## config.mk

```make
export PLATFORM = ihp-sg13g2
export DESIGN_NAME = uart_tx_ext
export DESIGN_NICKNAME = d
export VERILOG_FILES = /design/src/rtl/uart_pkg.sv /design/src/rtl/sync_fifo_with_clear.sv /design/src/rtl/uart_baud_gen.sv /design/src/rtl/uart_tx_ext.sv
export SDC_FILE = /design/constraint.sdc
export NUM_CORES = 1
export LEC_CHECK = 0
export ABC_CLOCK_PERIOD_IN_PS = 2400
export BUFFER_PORTS_ARGS = -buffer_cell sg13g2_buf_2
export CORE_ASPECT_RATIO = 0.5
export CORE_MARGIN = 20
export CORE_UTILIZATION = 45
export DETAILED_ROUTE_END_ITERATION = 8
export PLACE_DENSITY = 0.75
export SYNTH_ARGS = -nofsm -noshare
export SYNTH_HDL_FRONTEND = slang
export SYNTH_SLANG_ARGS = --single-unit
```

## constraint.sdc

```tcl
create_clock -name clk -period 2.4 [get_ports clk]
set_clock_uncertainty 0.1 [all_clocks]
set_input_delay 0 -clock clk [delete_from_list [all_inputs] [get_ports clk]]
set_output_delay 0 -clock clk [all_outputs]
set_load 0.01 [all_outputs]
```

## src/rtl/uart_pkg.sv

```systemverilog
// uart_pkg: shared types and constants for the UART transmitter and
// a future receiver.
//   parity_mode_t : decoded parity selection
//   stop_bits_t   : decoded stop-bit selection
//   tx_state_t    : transmitter FSM states
//   OVERSAMPLE    : baud ticks per bit period
package uart_pkg;

  localparam int OVERSAMPLE = 16;

  typedef enum logic [2:0] {
    PAR_NONE  = 3'd0,
    PAR_EVEN  = 3'd1,
    PAR_ODD   = 3'd2,
    PAR_MARK  = 3'd3,
    PAR_SPACE = 3'd4
  } parity_mode_t;

  typedef enum logic [1:0] {
    STOP_1   = 2'd0,
    STOP_1_5 = 2'd1,
    STOP_2   = 2'd2
  } stop_bits_t;

  typedef enum logic [2:0] {
    ST_IDLE,
    ST_START,
    ST_DATA,
    ST_PARITY,
    ST_STOP,
    ST_BREAK
  } tx_state_t;

  // Codes 5..7 are reserved and behave as "no parity".
  function automatic parity_mode_t decode_parity(input logic [2:0] mode);
    case (mode)
      3'd1:    return PAR_EVEN;
      3'd2:    return PAR_ODD;
      3'd3:    return PAR_MARK;
      3'd4:    return PAR_SPACE;
      default: return PAR_NONE;
    endcase
  endfunction

  // Code 3 is an alias for two stop bits.
  function automatic stop_bits_t decode_stop(input logic [1:0] sel);
    case (sel)
      2'd0:    return STOP_1;
      2'd1:    return STOP_1_5;
      default: return STOP_2;
    endcase
  endfunction

  // Index of the final tick of the stop period (tick count minus one).
  function automatic logic [4:0] stop_last_tick(input stop_bits_t sb);
    case (sb)
      STOP_1:   return 5'(OVERSAMPLE - 1);
      STOP_1_5: return 5'(OVERSAMPLE + OVERSAMPLE / 2 - 1);
      default:  return 5'(2 * OVERSAMPLE - 1);
    endcase
  endfunction

endpackage

```

## src/rtl/sync_fifo_with_clear.sv

```systemverilog
// sync_fifo_with_clear: show-ahead synchronous FIFO with flush and level.
//   clk, rst_n : clock, synchronous active-low reset
//   i_clear    : flush all entries (wins over a simultaneous write/read)
//   i_wr_en    : push i_wr_data (ignored when full)
//   i_rd_en    : pop the head word (ignored when empty)
//   o_rd_data  : head word, valid whenever !o_empty
//   o_full, o_empty, o_level : occupancy status
module sync_fifo_with_clear
  import uart_pkg::*;
#(
  parameter int  WIDTH = 9,
  parameter int  DEPTH = 16,
  localparam int AW    = $clog2(DEPTH),
  localparam int LW    = $clog2(DEPTH + 1)
) (
  input  logic             clk,
  input  logic             rst_n,
  input  logic             i_clear,
  input  logic             i_wr_en,
  input  logic [WIDTH-1:0] i_wr_data,
  input  logic             i_rd_en,
  output logic [WIDTH-1:0] o_rd_data,
  output logic             o_full,
  output logic             o_empty,
  output logic [LW-1:0]    o_level
);

  localparam logic [LW-1:0] FULL_LEVEL = LW'(DEPTH);

  logic [WIDTH-1:0] mem [DEPTH];
  logic [AW-1:0]    wr_ptr_q;
  logic [AW-1:0]    rd_ptr_q;
  logic [LW-1:0]    level_q;
  logic             push;
  logic             pop;

  assign o_full    = (level_q == FULL_LEVEL);
  assign o_empty   = (level_q == '0);
  assign o_level   = level_q;
  assign o_rd_data = mem[rd_ptr_q];

  assign push = i_wr_en && !o_full && !i_clear;
  assign pop  = i_rd_en && !o_empty && !i_clear;

  always_ff @(posedge clk) begin
    if (push) begin
      mem[wr_ptr_q] <= i_wr_data;
    end
  end

  always_ff @(posedge clk) begin
    if (!rst_n || i_clear) begin
      wr_ptr_q <= '0;
      rd_ptr_q <= '0;
      level_q  <= '0;
    end else begin
      if (push) begin
        wr_ptr_q <= wr_ptr_q + AW'(1);
      end
      if (pop) begin
        rd_ptr_q <= rd_ptr_q + AW'(1);
      end
      case ({push, pop})
        2'b10:   level_q <= level_q + LW'(1);
        2'b01:   level_q <= level_q - LW'(1);
        default: level_q <= level_q;
      endcase
    end
  end

endmodule

```

## src/rtl/uart_baud_gen.sv

```systemverilog
// uart_baud_gen: oversample tick generator.
//   clk, rst_n : clock, synchronous active-low reset
//   i_restart  : reload the counter from i_div and suppress the tick
//   i_div      : clocks per tick minus one (0 = tick every clock)
//   o_tick     : one-cycle tick when the down-counter reaches zero
module uart_baud_gen #(
  parameter int DIV_W = 16
) (
  input  logic             clk,
  input  logic             rst_n,
  input  logic             i_restart,
  input  logic [DIV_W-1:0] i_div,
  output logic             o_tick
);

  logic [DIV_W-1:0] count_q;

  always_ff @(posedge clk) begin
    if (!rst_n) begin
      count_q <= '0;
    end else if (i_restart || (count_q == '0)) begin
      count_q <= i_div;
    end else begin
      count_q <= count_q - DIV_W'(1);
    end
  end

  // Restart holds the phase, so the first tick of a new frame lands
  // exactly i_div+1 clocks after the restart is released.
  assign o_tick = !i_restart && (count_q == '0);

endmodule

```

## src/rtl/uart_tx_ext.sv

```systemverilog
// uart_tx_ext: UART transmitter with TX FIFO, internal 16x baud generator,
// 5..DATA_MAX data bits, five parity modes, 1/1.5/2 stop bits, CTS flow
// control and break generation.
//   clk, rst_n          : clock, synchronous active-low reset
//   i_enable            : allow new frames to start
//   i_data_bits         : data bits per frame (clamped to 5..DATA_MAX)
//   i_parity_mode       : 0 none, 1 even, 2 odd, 3 mark, 4 space, 5-7 none
//   i_stop_bits         : 0 = 1, 1 = 1.5, 2/3 = 2 stop bits
//   i_baud_div          : clocks per oversample tick minus one
//   i_cts_en, i_cts_n   : CTS flow control (cts_n asynchronous, active low)
//   i_break             : hold the line low (priority over data)
//   i_fifo_wr_en/_data  : push a word, LSB transmitted first
//   i_fifo_clear        : flush the FIFO
//   i_overflow_clr      : clear the sticky overflow flag
//   o_fifo_full/_empty/_level, o_overflow_error : FIFO status
//   o_busy              : transmitter not idle
//   o_tx_done           : one-cycle pulse as each frame's stop period ends
//   o_uart_tx           : serial line, idle high
module uart_tx_ext
  import uart_pkg::*;
#(
  parameter int  FIFO_DEPTH = 16,
  parameter int  DATA_MAX   = 9,
  parameter int  DIV_W      = 16,
  localparam int LVL_W      = $clog2(FIFO_DEPTH + 1)
) (
  input  logic                clk,
  input  logic                rst_n,
  input  logic                i_enable,
  input  logic [3:0]          i_data_bits,
  input  logic [2:0]          i_parity_mode,
  input  logic [1:0]          i_stop_bits,
  input  logic [DIV_W-1:0]    i_baud_div,
  input  logic                i_cts_en,
  input  logic                i_cts_n,
  input  logic                i_break,
  input  logic                i_fifo_wr_en,
  input  logic [DATA_MAX-1:0] i_fifo_wr_data,
  input  logic                i_fifo_clear,
  input  logic                i_overflow_clr,
  output logic                o_fifo_full,
  output logic                o_fifo_empty,
  output logic [LVL_W-1:0]    o_fifo_level,
  output logic                o_overflow_error,
  output logic                o_busy,
  output logic                o_tx_done,
  output logic                o_uart_tx
);

  localparam logic [3:0] MIN_BITS = 4'd5;
  localparam logic [3:0] MAX_BITS = 4'(DATA_MAX);
  localparam logic [4:0] BIT_LAST = 5'(OVERSAMPLE - 1);

  tx_state_t           state_q;
  tx_state_t           state_d;

  logic                cts_meta_q;
  logic                cts_sync_q;
  logic [DIV_W-1:0]    div_q;
  logic [DIV_W-1:0]    div_sel;
  logic                tick;
  logic                restart;
  logic [4:0]          tick_cnt_q;
  logic                unit_end;
  logic                stop_end;

  logic [DATA_MAX-1:0] shift_q;
  logic [3:0]          bit_idx_q;
  logic [3:0]          nbits_q;
  logic [3:0]          nbits_in;
  parity_mode_t        parity_q;
  logic [4:0]          stop_last_q;
  logic                par_acc_q;
  logic                guard_q;
  logic                parity_bit;

  logic                frame_go;
  logic                pop;
  logic [DATA_MAX-1:0] fifo_head;
  logic                overflow_q;

  sync_fifo_with_clear #(
    .WIDTH (DATA_MAX),
    .DEPTH (FIFO_DEPTH)
  ) u_fifo (
    .clk       (clk),
    .rst_n     (rst_n),
    .i_clear   (i_fifo_clear),
    .i_wr_en   (i_fifo_wr_en),
    .i_wr_data (i_fifo_wr_data),
    .i_rd_en   (pop),
    .o_rd_data (fifo_head),
    .o_full    (o_fifo_full),
    .o_empty   (o_fifo_empty),
    .o_level   (o_fifo_level)
  );

  // The divisor is sampled while idle and frozen for the whole frame so a
  // mid-frame register write cannot change the bit period.
  assign restart = (state_q == ST_IDLE);
  assign div_sel = restart ? i_baud_div : div_q;

  uart_baud_gen #(
    .DIV_W (DIV_W)
  ) u_baud (
    .clk       (clk),
    .rst_n     (rst_n),
    .i_restart (restart),
    .i_div     (div_sel),
    .o_tick    (tick)
  );

  assign unit_end = tick && (tick_cnt_q == BIT_LAST);
  assign stop_end = tick && (tick_cnt_q == stop_last_q);
  assign frame_go = i_enable && !o_fifo_empty && (!i_cts_en || !cts_sync_q);

  always_comb begin
    nbits_in = i_data_bits;
    if (i_data_bits < MIN_BITS) begin
      nbits_in = MIN_BITS;
    end else if (i_data_bits > MAX_BITS) begin
      nbits_in = MAX_BITS;
    end
  end

  always_comb begin
    case (parity_q)
      PAR_EVEN: parity_bit = par_acc_q;
      PAR_ODD:  parity_bit = !par_acc_q;
      PAR_MARK: parity_bit = 1'b1;
      default:  parity_bit = 1'b0;
    endcase
  end

  // State register.
  always_ff @(posedge clk) begin
    if (!rst_n) begin
      state_q <= ST_IDLE;
    end else begin
      state_q <= state_d;
    end
  end

  // Next-state logic.
  always_comb begin
    state_d = state_q;
    case (state_q)
      ST_IDLE: begin
        if (i_break) begin
          state_d = ST_BREAK;
        end else if (frame_go) begin
          state_d = ST_START;
        end
      end
      ST_START: begin
        if (unit_end) begin
          state_d = ST_DATA;
        end
      end
      ST_DATA: begin
        if (unit_end && (bit_idx_q == nbits_q - 4'd1)) begin
          state_d = (parity_q == PAR_NONE) ? ST_STOP : ST_PARITY;
        end
      end
      ST_PARITY: begin
        if (unit_end) begin
          state_d = ST_STOP;
        end
      end
      ST_STOP: begin
        if (stop_end) begin
          state_d = ST_IDLE;
        end
      end
      ST_BREAK: begin
        if (guard_q && unit_end) begin
          state_d = ST_IDLE;
        end
      end
      default: state_d = ST_IDLE;
    endcase
  end

  // Outputs and the FIFO pop strobe.
  always_comb begin
    o_uart_tx = 1'b1;
    o_tx_done = 1'b0;
    o_busy    = (state_q != ST_IDLE);
    pop       = 1'b0;
    case (state_q)
      ST_IDLE:   pop       = !i_break && frame_go;
      ST_START:  o_uart_tx = 1'b0;
      ST_DATA:   o_uart_tx = shift_q[0];
      ST_PARITY: o_uart_tx = parity_bit;
      ST_STOP:   o_tx_done = stop_end;
      ST_BREAK:  o_uart_tx = guard_q;
      default:   o_uart_tx = 1'b1;
    endcase
  end

  // Datapath: CTS synchroniser, tick counter, frame shifter and latched config.
  always_ff @(posedge clk) begin
    if (!rst_n) begin
      cts_meta_q  <= 1'b1;
      cts_sync_q  <= 1'b1;
      div_q       <= '0;
      tick_cnt_q  <= '0;
      shift_q     <= '0;
      bit_idx_q   <= '0;
      nbits_q     <= MIN_BITS;
      parity_q    <= PAR_NONE;
      stop_last_q <= BIT_LAST;
      par_acc_q   <= 1'b0;
      guard_q     <= 1'b0;
    end else begin
      cts_meta_q <= i_cts_n;
      cts_sync_q <= cts_meta_q;

      if (restart) begin
        div_q <= i_baud_div;
      end

      // Every bit is 16 ticks except the stop period, so the counter wraps
      // at the end of each bit and only STOP counts beyond 15.
      if (state_q == ST_IDLE) begin
        tick_cnt_q <= '0;
      end else if (tick) begin
        if ((state_q == ST_STOP) ? stop_end : unit_end) begin
          tick_cnt_q <= '0;
        end else begin
          tick_cnt_q <= tick_cnt_q + 5'd1;
        end
      end

      if (pop) begin
        shift_q     <= fifo_head;
        bit_idx_q   <= '0;
        par_acc_q   <= 1'b0;
        nbits_q     <= nbits_in;
        parity_q    <= decode_parity(i_parity_mode);
        stop_last_q <= stop_last_tick(decode_stop(i_stop_bits));
      end else if ((state_q == ST_DATA) && unit_end) begin
        shift_q   <= shift_q >> 1;
        par_acc_q <= par_acc_q ^ shift_q[0];
        bit_idx_q <= bit_idx_q + 4'd1;
      end

      // After break release the low bit period is finished, then one full
      // bit period of high line is forced before returning to idle.
      if (state_q != ST_BREAK) begin
        guard_q <= 1'b0;
      end else if (!guard_q && unit_end && !i_break) begin
        guard_q <= 1'b1;
      end
    end
  end

  // Setting the overflow flag takes precedence over clearing it.
  always_ff @(posedge clk) begin
    if (!rst_n) begin
      overflow_q <= 1'b0;
    end else if (i_fifo_wr_en && o_fifo_full) begin
      overflow_q <= 1'b1;
    end else if (i_overflow_clr) begin
      overflow_q <= 1'b0;
    end
  end

  assign o_overflow_error = overflow_q;

endmodule

```

; After elaboration in Yosys (flattened, before gate mapping)
; Memory sizes are Yosys's and may differ from the RTL's. A register that Yosys moved wholly into a read port is not among the register bits.
; Index checks and enable logic that the tools add are counted.
[word_totals]
ff_bits = 83
ram_bits = 144
input_bits = 43
output_inout_bits = 11
wordCells = 133
mem_count = 1
[classes]
addsub = 8
n_lt_le_gt_ge = 2
n_eq_ne = 27
muxes = 33
n_bitwise = 2
n_reduce_logical = 43
[memory_table]
columns = name, words, word_bits, read_ports, rd_clocked_by_memory_dff, write_ports, line_no
row1 = u_fifo.mem, 16, 9, 1, 1, 1, sync_fifo_with_clear.sv:30  ; logic [WIDTH-1:0] mem [DEPTH];
[op_table]
columns = op, n
row1 = 2-to-1 mux 16 bit, 2
row2 = 2-to-1 mux 3 bit, 8
row3 = case mux 5 bit (2 select lines), 2
row4 = "== test 3 x 2 -> 1 bit, second input constant", 6
row5 = 2-to-1 mux 9 bit, 2
row6 = case mux 3 bit (6 select lines), 1
row7 = logical AND 1 bit, 16
row8 = logical NOT 16 bit, 1
row9 = 2-to-1 mux 4 bit, 4
row10 = "subtractor 16 x 1 -> 16 bit, second input constant", 1
row11 = "adder 4 x 1 -> 4 bit, second input constant", 3
row12 = case mux 3 bit (4 select lines), 1
row13 = "adder 5 x 1 -> 5 bit, second input constant", 2
row14 = logical NOT 1 bit, 10
row15 = "!= test 2 bit, second input constant", 5
row16 = "== test 3 x 1 -> 1 bit, second input constant", 3
row17 = "== test 3 bit, second input constant", 3
row18 = 2-to-1 mux 1 bit, 7
row19 = "== test 2 x 1 -> 1 bit, second input constant", 3
row20 = logical NOT 3 bit, 2
row21 = "!= test 3 bit, second input constant", 2
row22 = AND reduction 6 bit, 1
row23 = nonzero test 2 bit, 3
row24 = OR reduction 2 bit, 3
row25 = other kinds (20), 24

; Longest topological paths before layout
[logic_depth]
ltp_word = 10
ltp_mapped = 10
mapped_depth_nobuf = 7

; Modules after synthesis
; From an unflattened synthesis, not the netlist that was laid out.
[hier_totals]
hier_cells = 901
area_unflattened_um2 = 20491.5
[modules_own_cells]
columns = module, instances, cells_each, area_each_um2
row1 = sync_fifo_with_clear, 1, 520, 13998.1
row2 = uart_tx_ext, 1, 271, 4748.0
row3 = uart_baud_gen, 1, 110, 1745.5

; Worst setup path after synthesis
; Ideal clock, no wire load.
[synth_timing]
kind = register -> register
startpoint = register u_fifo.level_q[0], in the netlist u_fifo.o_level[0]
endpoint = memory u_fifo.mem[7][8]
setup_ps = 122
arrival_time_ps = 1255
required_time_ps = 2178
setup_slack_ps = 923
stages_incl_launch_ff = 11
path_buffers = 4
path_cell_list = dfrbpq_1 buf_2 nor4_2 a21o_1 buf_4 nor2_1 and3_1 buf_1 nand2b_1 buf_4 mux2_1
[synth_between]
elab_chain_len = 6
[synth_rtl]
columns = element, line_no
row1 = "start, declared", sync_fifo_with_clear.sv:33  ; logic [LW-1:0] level_q;
row2 = "start signal, assigned", sync_fifo_with_clear.sv:64  ; 2'b10: level_q <= level_q + LW'(1);
row3 = "start signal, assigned", sync_fifo_with_clear.sv:65  ; 2'b01: level_q <= level_q - LW'(1);
row4 = "start signal, assigned", sync_fifo_with_clear.sv:66  ; default: level_q <= level_q;
row5 = == test 5 bit, sync_fifo_with_clear.sv:37  ; assign o_full = (level_q == FULL_LEVEL);
row6 = logical NOT 1 bit, sync_fifo_with_clear.sv:42  ; assign push = i_wr_en && !o_full && !i_clear;
row7 = logical AND 1 bit (2 in series), sync_fifo_with_clear.sv:42
row8 = 2-to-1 mux 1 bit, sync_fifo_with_clear.sv:46  ; if (push) begin
row9 = 2-to-1 mux 1 bit (not written as such), sync_fifo_with_clear.sv:47  ; mem[wr_ptr_q] <= i_wr_data;
row10 = "end, declared", sync_fifo_with_clear.sv:30
; Every way passes these cells.

; Worst setup path after layout
[layout_timing]
startpoint = register u_fifo.level_q[0], in the netlist u_fifo.o_level[0]
endpoint = register nbits_q[0]
[layout_between]
elab_chain_len = 6
[layout_rtl]
columns = element, line_no
row1 = logical NOT 5 bit, sync_fifo_with_clear.sv:38  ; assign o_empty = (level_q == '0);
row2 = logical NOT 1 bit, uart_tx_ext.sv:115  ; assign frame_go = i_enable && !o_fifo_empty && (!i_cts_en || !cts_sync_q);
row3 = logical AND 1 bit (2 in series), uart_tx_ext.sv:115
row4 = logical AND 1 bit, uart_tx_ext.sv:191  ; ST_IDLE: pop = !i_break && frame_go;
row5 = 2-to-1 mux 1 bit, uart_tx_ext.sv:190  ; case (state_q)
row6 = "end signal, assigned", uart_tx_ext.sv:239  ; nbits_q <= nbits_in;
row7 = "end, declared", uart_tx_ext.sv:69  ; logic [3:0] nbits_q;
; Every way passes these cells.
; A chain may end at the register's enable or synchronous reset.

==> metrics.yaml <==
syn-instance-count: 929
utilization: 0.575
clk_path_buf_depth: 3
min_period_ps: 2050
die_x_um: 340
final-seq-area_mm2: 0.0112
wl_metal3_mm: 15.0
leakage_nw: 1320
critPathLaunchType: "flip-flop"
swShare: 0.182
netlist_area_mm2: 0.0203
drt-pass1-iter-count: 4
clock_latency_ps: 250
syn_area_per_cell_um2: 21.8
nWellTaps: 0
drt-initial-drc-count: 379
wl_mm: 34.3
end_kind: "flip-flop"
highest_layer: "Metal4"
synth.top_cells.by_area: "dfrbpq_1 (55%), mux2_1 (14%), mux4_1 (7.5%)"
area_growth_pct: 22.0
dp_hpwl_mm: 25.9
dieHeight_um: 190
setup_viol: 0
cts-root-buf: "buf_16"
portBuffers: 53
maxSlewHeadroom: 0.805
crit_fanout: 8
grt_max_degree: 9
cts.sink_count: 228
n_fill_cell: 2110
p_int_mw: 8.53
drv_fanout: 0
grt_overflow: 0
drive_gt1_frac: 0.0834
hold_path_class: "in -> reg"
power_frac_comb: 0.105
start_util: 0.471
worst_pin_slew_ps: 489
synth_ff_type: "dfrbpq_1"
p_per_area_mw_per_mm2: 422
yosysSeqAreaShare: 0.551
antenna_cells: 0
fin_crit_sh: 0.855
pin_count: 54
rsz0062_at_grt: "no"
multi_input_comb_area_mm2: 0.00822
max_freq_mhz: 487
die-area_mm2: 0.0647
crit_type: "reg -> reg"
htree_levels: 3
cts_buffers: 38
maxSlewViolCount: 0
grt_pass1_vias: 8048
synth_top_area_share: 0.551
antenna_found_initial: 0
antenna_left: 0
max-vdd-ir-drop_v: 0.0101
critPathRequiredTime_ps: 2420
synthDistinctLibCells: 35
drt_drc_violations_left: 0
finalSetupTns_ps: 0
grt_pass1_wl_mm: 54.6
viasPerCell: 5.75
seq_power_share: 0.546
vias: 7376
cts_tree: "built"
gp_congestion: 0.471
yosys.area.top_type: "dfrbpq_1"
cap_violations: 0
cts_setup_buffers: 0
path_clk_slew_ps: 20
core_area_mm2: 0.0430
wl_metal4_um: 602
final-hold-violation-count: 0
fin_nets: 1324
clkPwrFrac: 0.349
status: "complete, no violations"
routedWlPerCell_um: 26.7
wl_metal2_mm: 18.7
power_switching_mw: 1.90
grt_use_total: 0.0693
rows: 38
worstPathArrival_ps: 2080
synth_seq_cells: 228
yosysWarnings: 1
## power by group through the flow
stage          sequential [mW]  combinational [mW]  clock, mW
2_1_floorplan             5.69               0.824          0
3_3_place_gp              5.73                1.02          0
3_5_place_dp              5.74                1.04          0
4_1_cts                   5.70                1.09       3.67
5_1_grt                   5.72                1.22       3.80
6_report                  5.70                1.09       3.64
## what timing repair did
item / 4_1_cts / 5_1_grt
gates resized for setup: 0 / 0
endpoints found under the hold margin: 77 / 0
hold buffers: 41 / 0
endpoints found under the setup margin: 0 / 0
## sequential cells by signal, summed over array words and instances, names as in the netlist, 4 cells and up, named ones only
name / flops
u_baud.count_q: 16
u_fifo.wr_ptr_q: 4
u_fifo.mem: 144
nbits_q: 4
u_fifo.o_level: 5
tick_cnt_q: 5
div_q: 16
bit_idx_q: 4
shift_q: 9
u_fifo.rd_ptr_q: 4
## Yosys cell counts (18+ instances only)
| library cell | count |
|---|---|
| and2_1 | 18 |
| nor2_1 | 51 |
| a21oi_1 | 47 |
| buf_1 | 51 |
| dfrbpq_1 | 228 |
| buf_2 | 22 |
| nor2b_1 | 19 |
| nand2b_1 | 20 |
| o21ai_1 | 49 |
| nand2_1 | 82 |
| mux4_1 | 40 |
| mux2_1 | 161 |
## final cells by class
cell class,count,area share
tie,228,0.0669
clock inverter,1,0.000440
multi-input combinational,599,0.333
clock buffer,41,0.0752
timing repair buffer,170,0.0691
inverter,16,0.00404
sequential,228,0.452
## placed cells by master, fill, tap and decap left out, types with 41 or more instances in the layout
cell,n
buf_16,41
nor2_1,51
nand2_1,82
dlygate4sd3_1,41
a21oi_1,47
buf_2,56
tiehi,228
mux2_1,161
dfrbpq_1,228
buf_1,73
o21ai_1,49
## layer usage
layer / vias to the layer above / GRT usage
Metal5: - / 0
Metal4: 0 / 0.000663
Metal3: 105 / 0.112
Metal2: 3325 / 0.171
Metal1: 3946 / -
## through the flow
stage	area, µm²	total power [mW]	hold WS (ps)	setup slack [ps]	instances
CTS	24700	10.5	0.948	386	1283
global route	24700	10.7	35.0	223	1283
detailed placement	22200	6.78	65.0	490	1200
floorplan	21900	6.51	-3.25	923	1156
global placement	22200	6.74	60.8	567	1200
finish	24700	10.4	15.5	347	1283
## worst max-delay path: stages, from the launching register on
cell and delay [ps]:
dfrbpq_1 260, nor4_2 110, a221oi_1 340, and2_1 260
buf_1 230, nand3b_1 120, dlygate4sd3_1 400, o21ai_1 40
nand2_1 60
## cells by family (layout without fill, tap and decap cells)
group                     Yosys count  after routing  synth area share
muxes                             201            201             0.219
and+or+nand+nor                   254            254             0.110
DFF                               228            228             0.551
AOI/OAI and AO/OA                 110            110            0.0515
other                               1            228          0.000358
buffers and inverters             101            228            0.0430
xor gates and xnor gates           34             34            0.0243
## path summary, 6_finish.rpt
check | startpoint | end | slack [ps] | cells after the start
worst max-delay path | u_fifo.o_level[0] | nbits_q[0] | 350 | 8
worst min-delay path | i_fifo_clear | u_fifo.o_level[4] | 20 | 4
worst max register to register | u_fifo.o_level[0] | nbits_q[0] | 350 | 8
worst min register to register | cts_meta_q | cts_sync_q | 180 | 1
No activity file was read; power rests on OpenSTA's default activity.
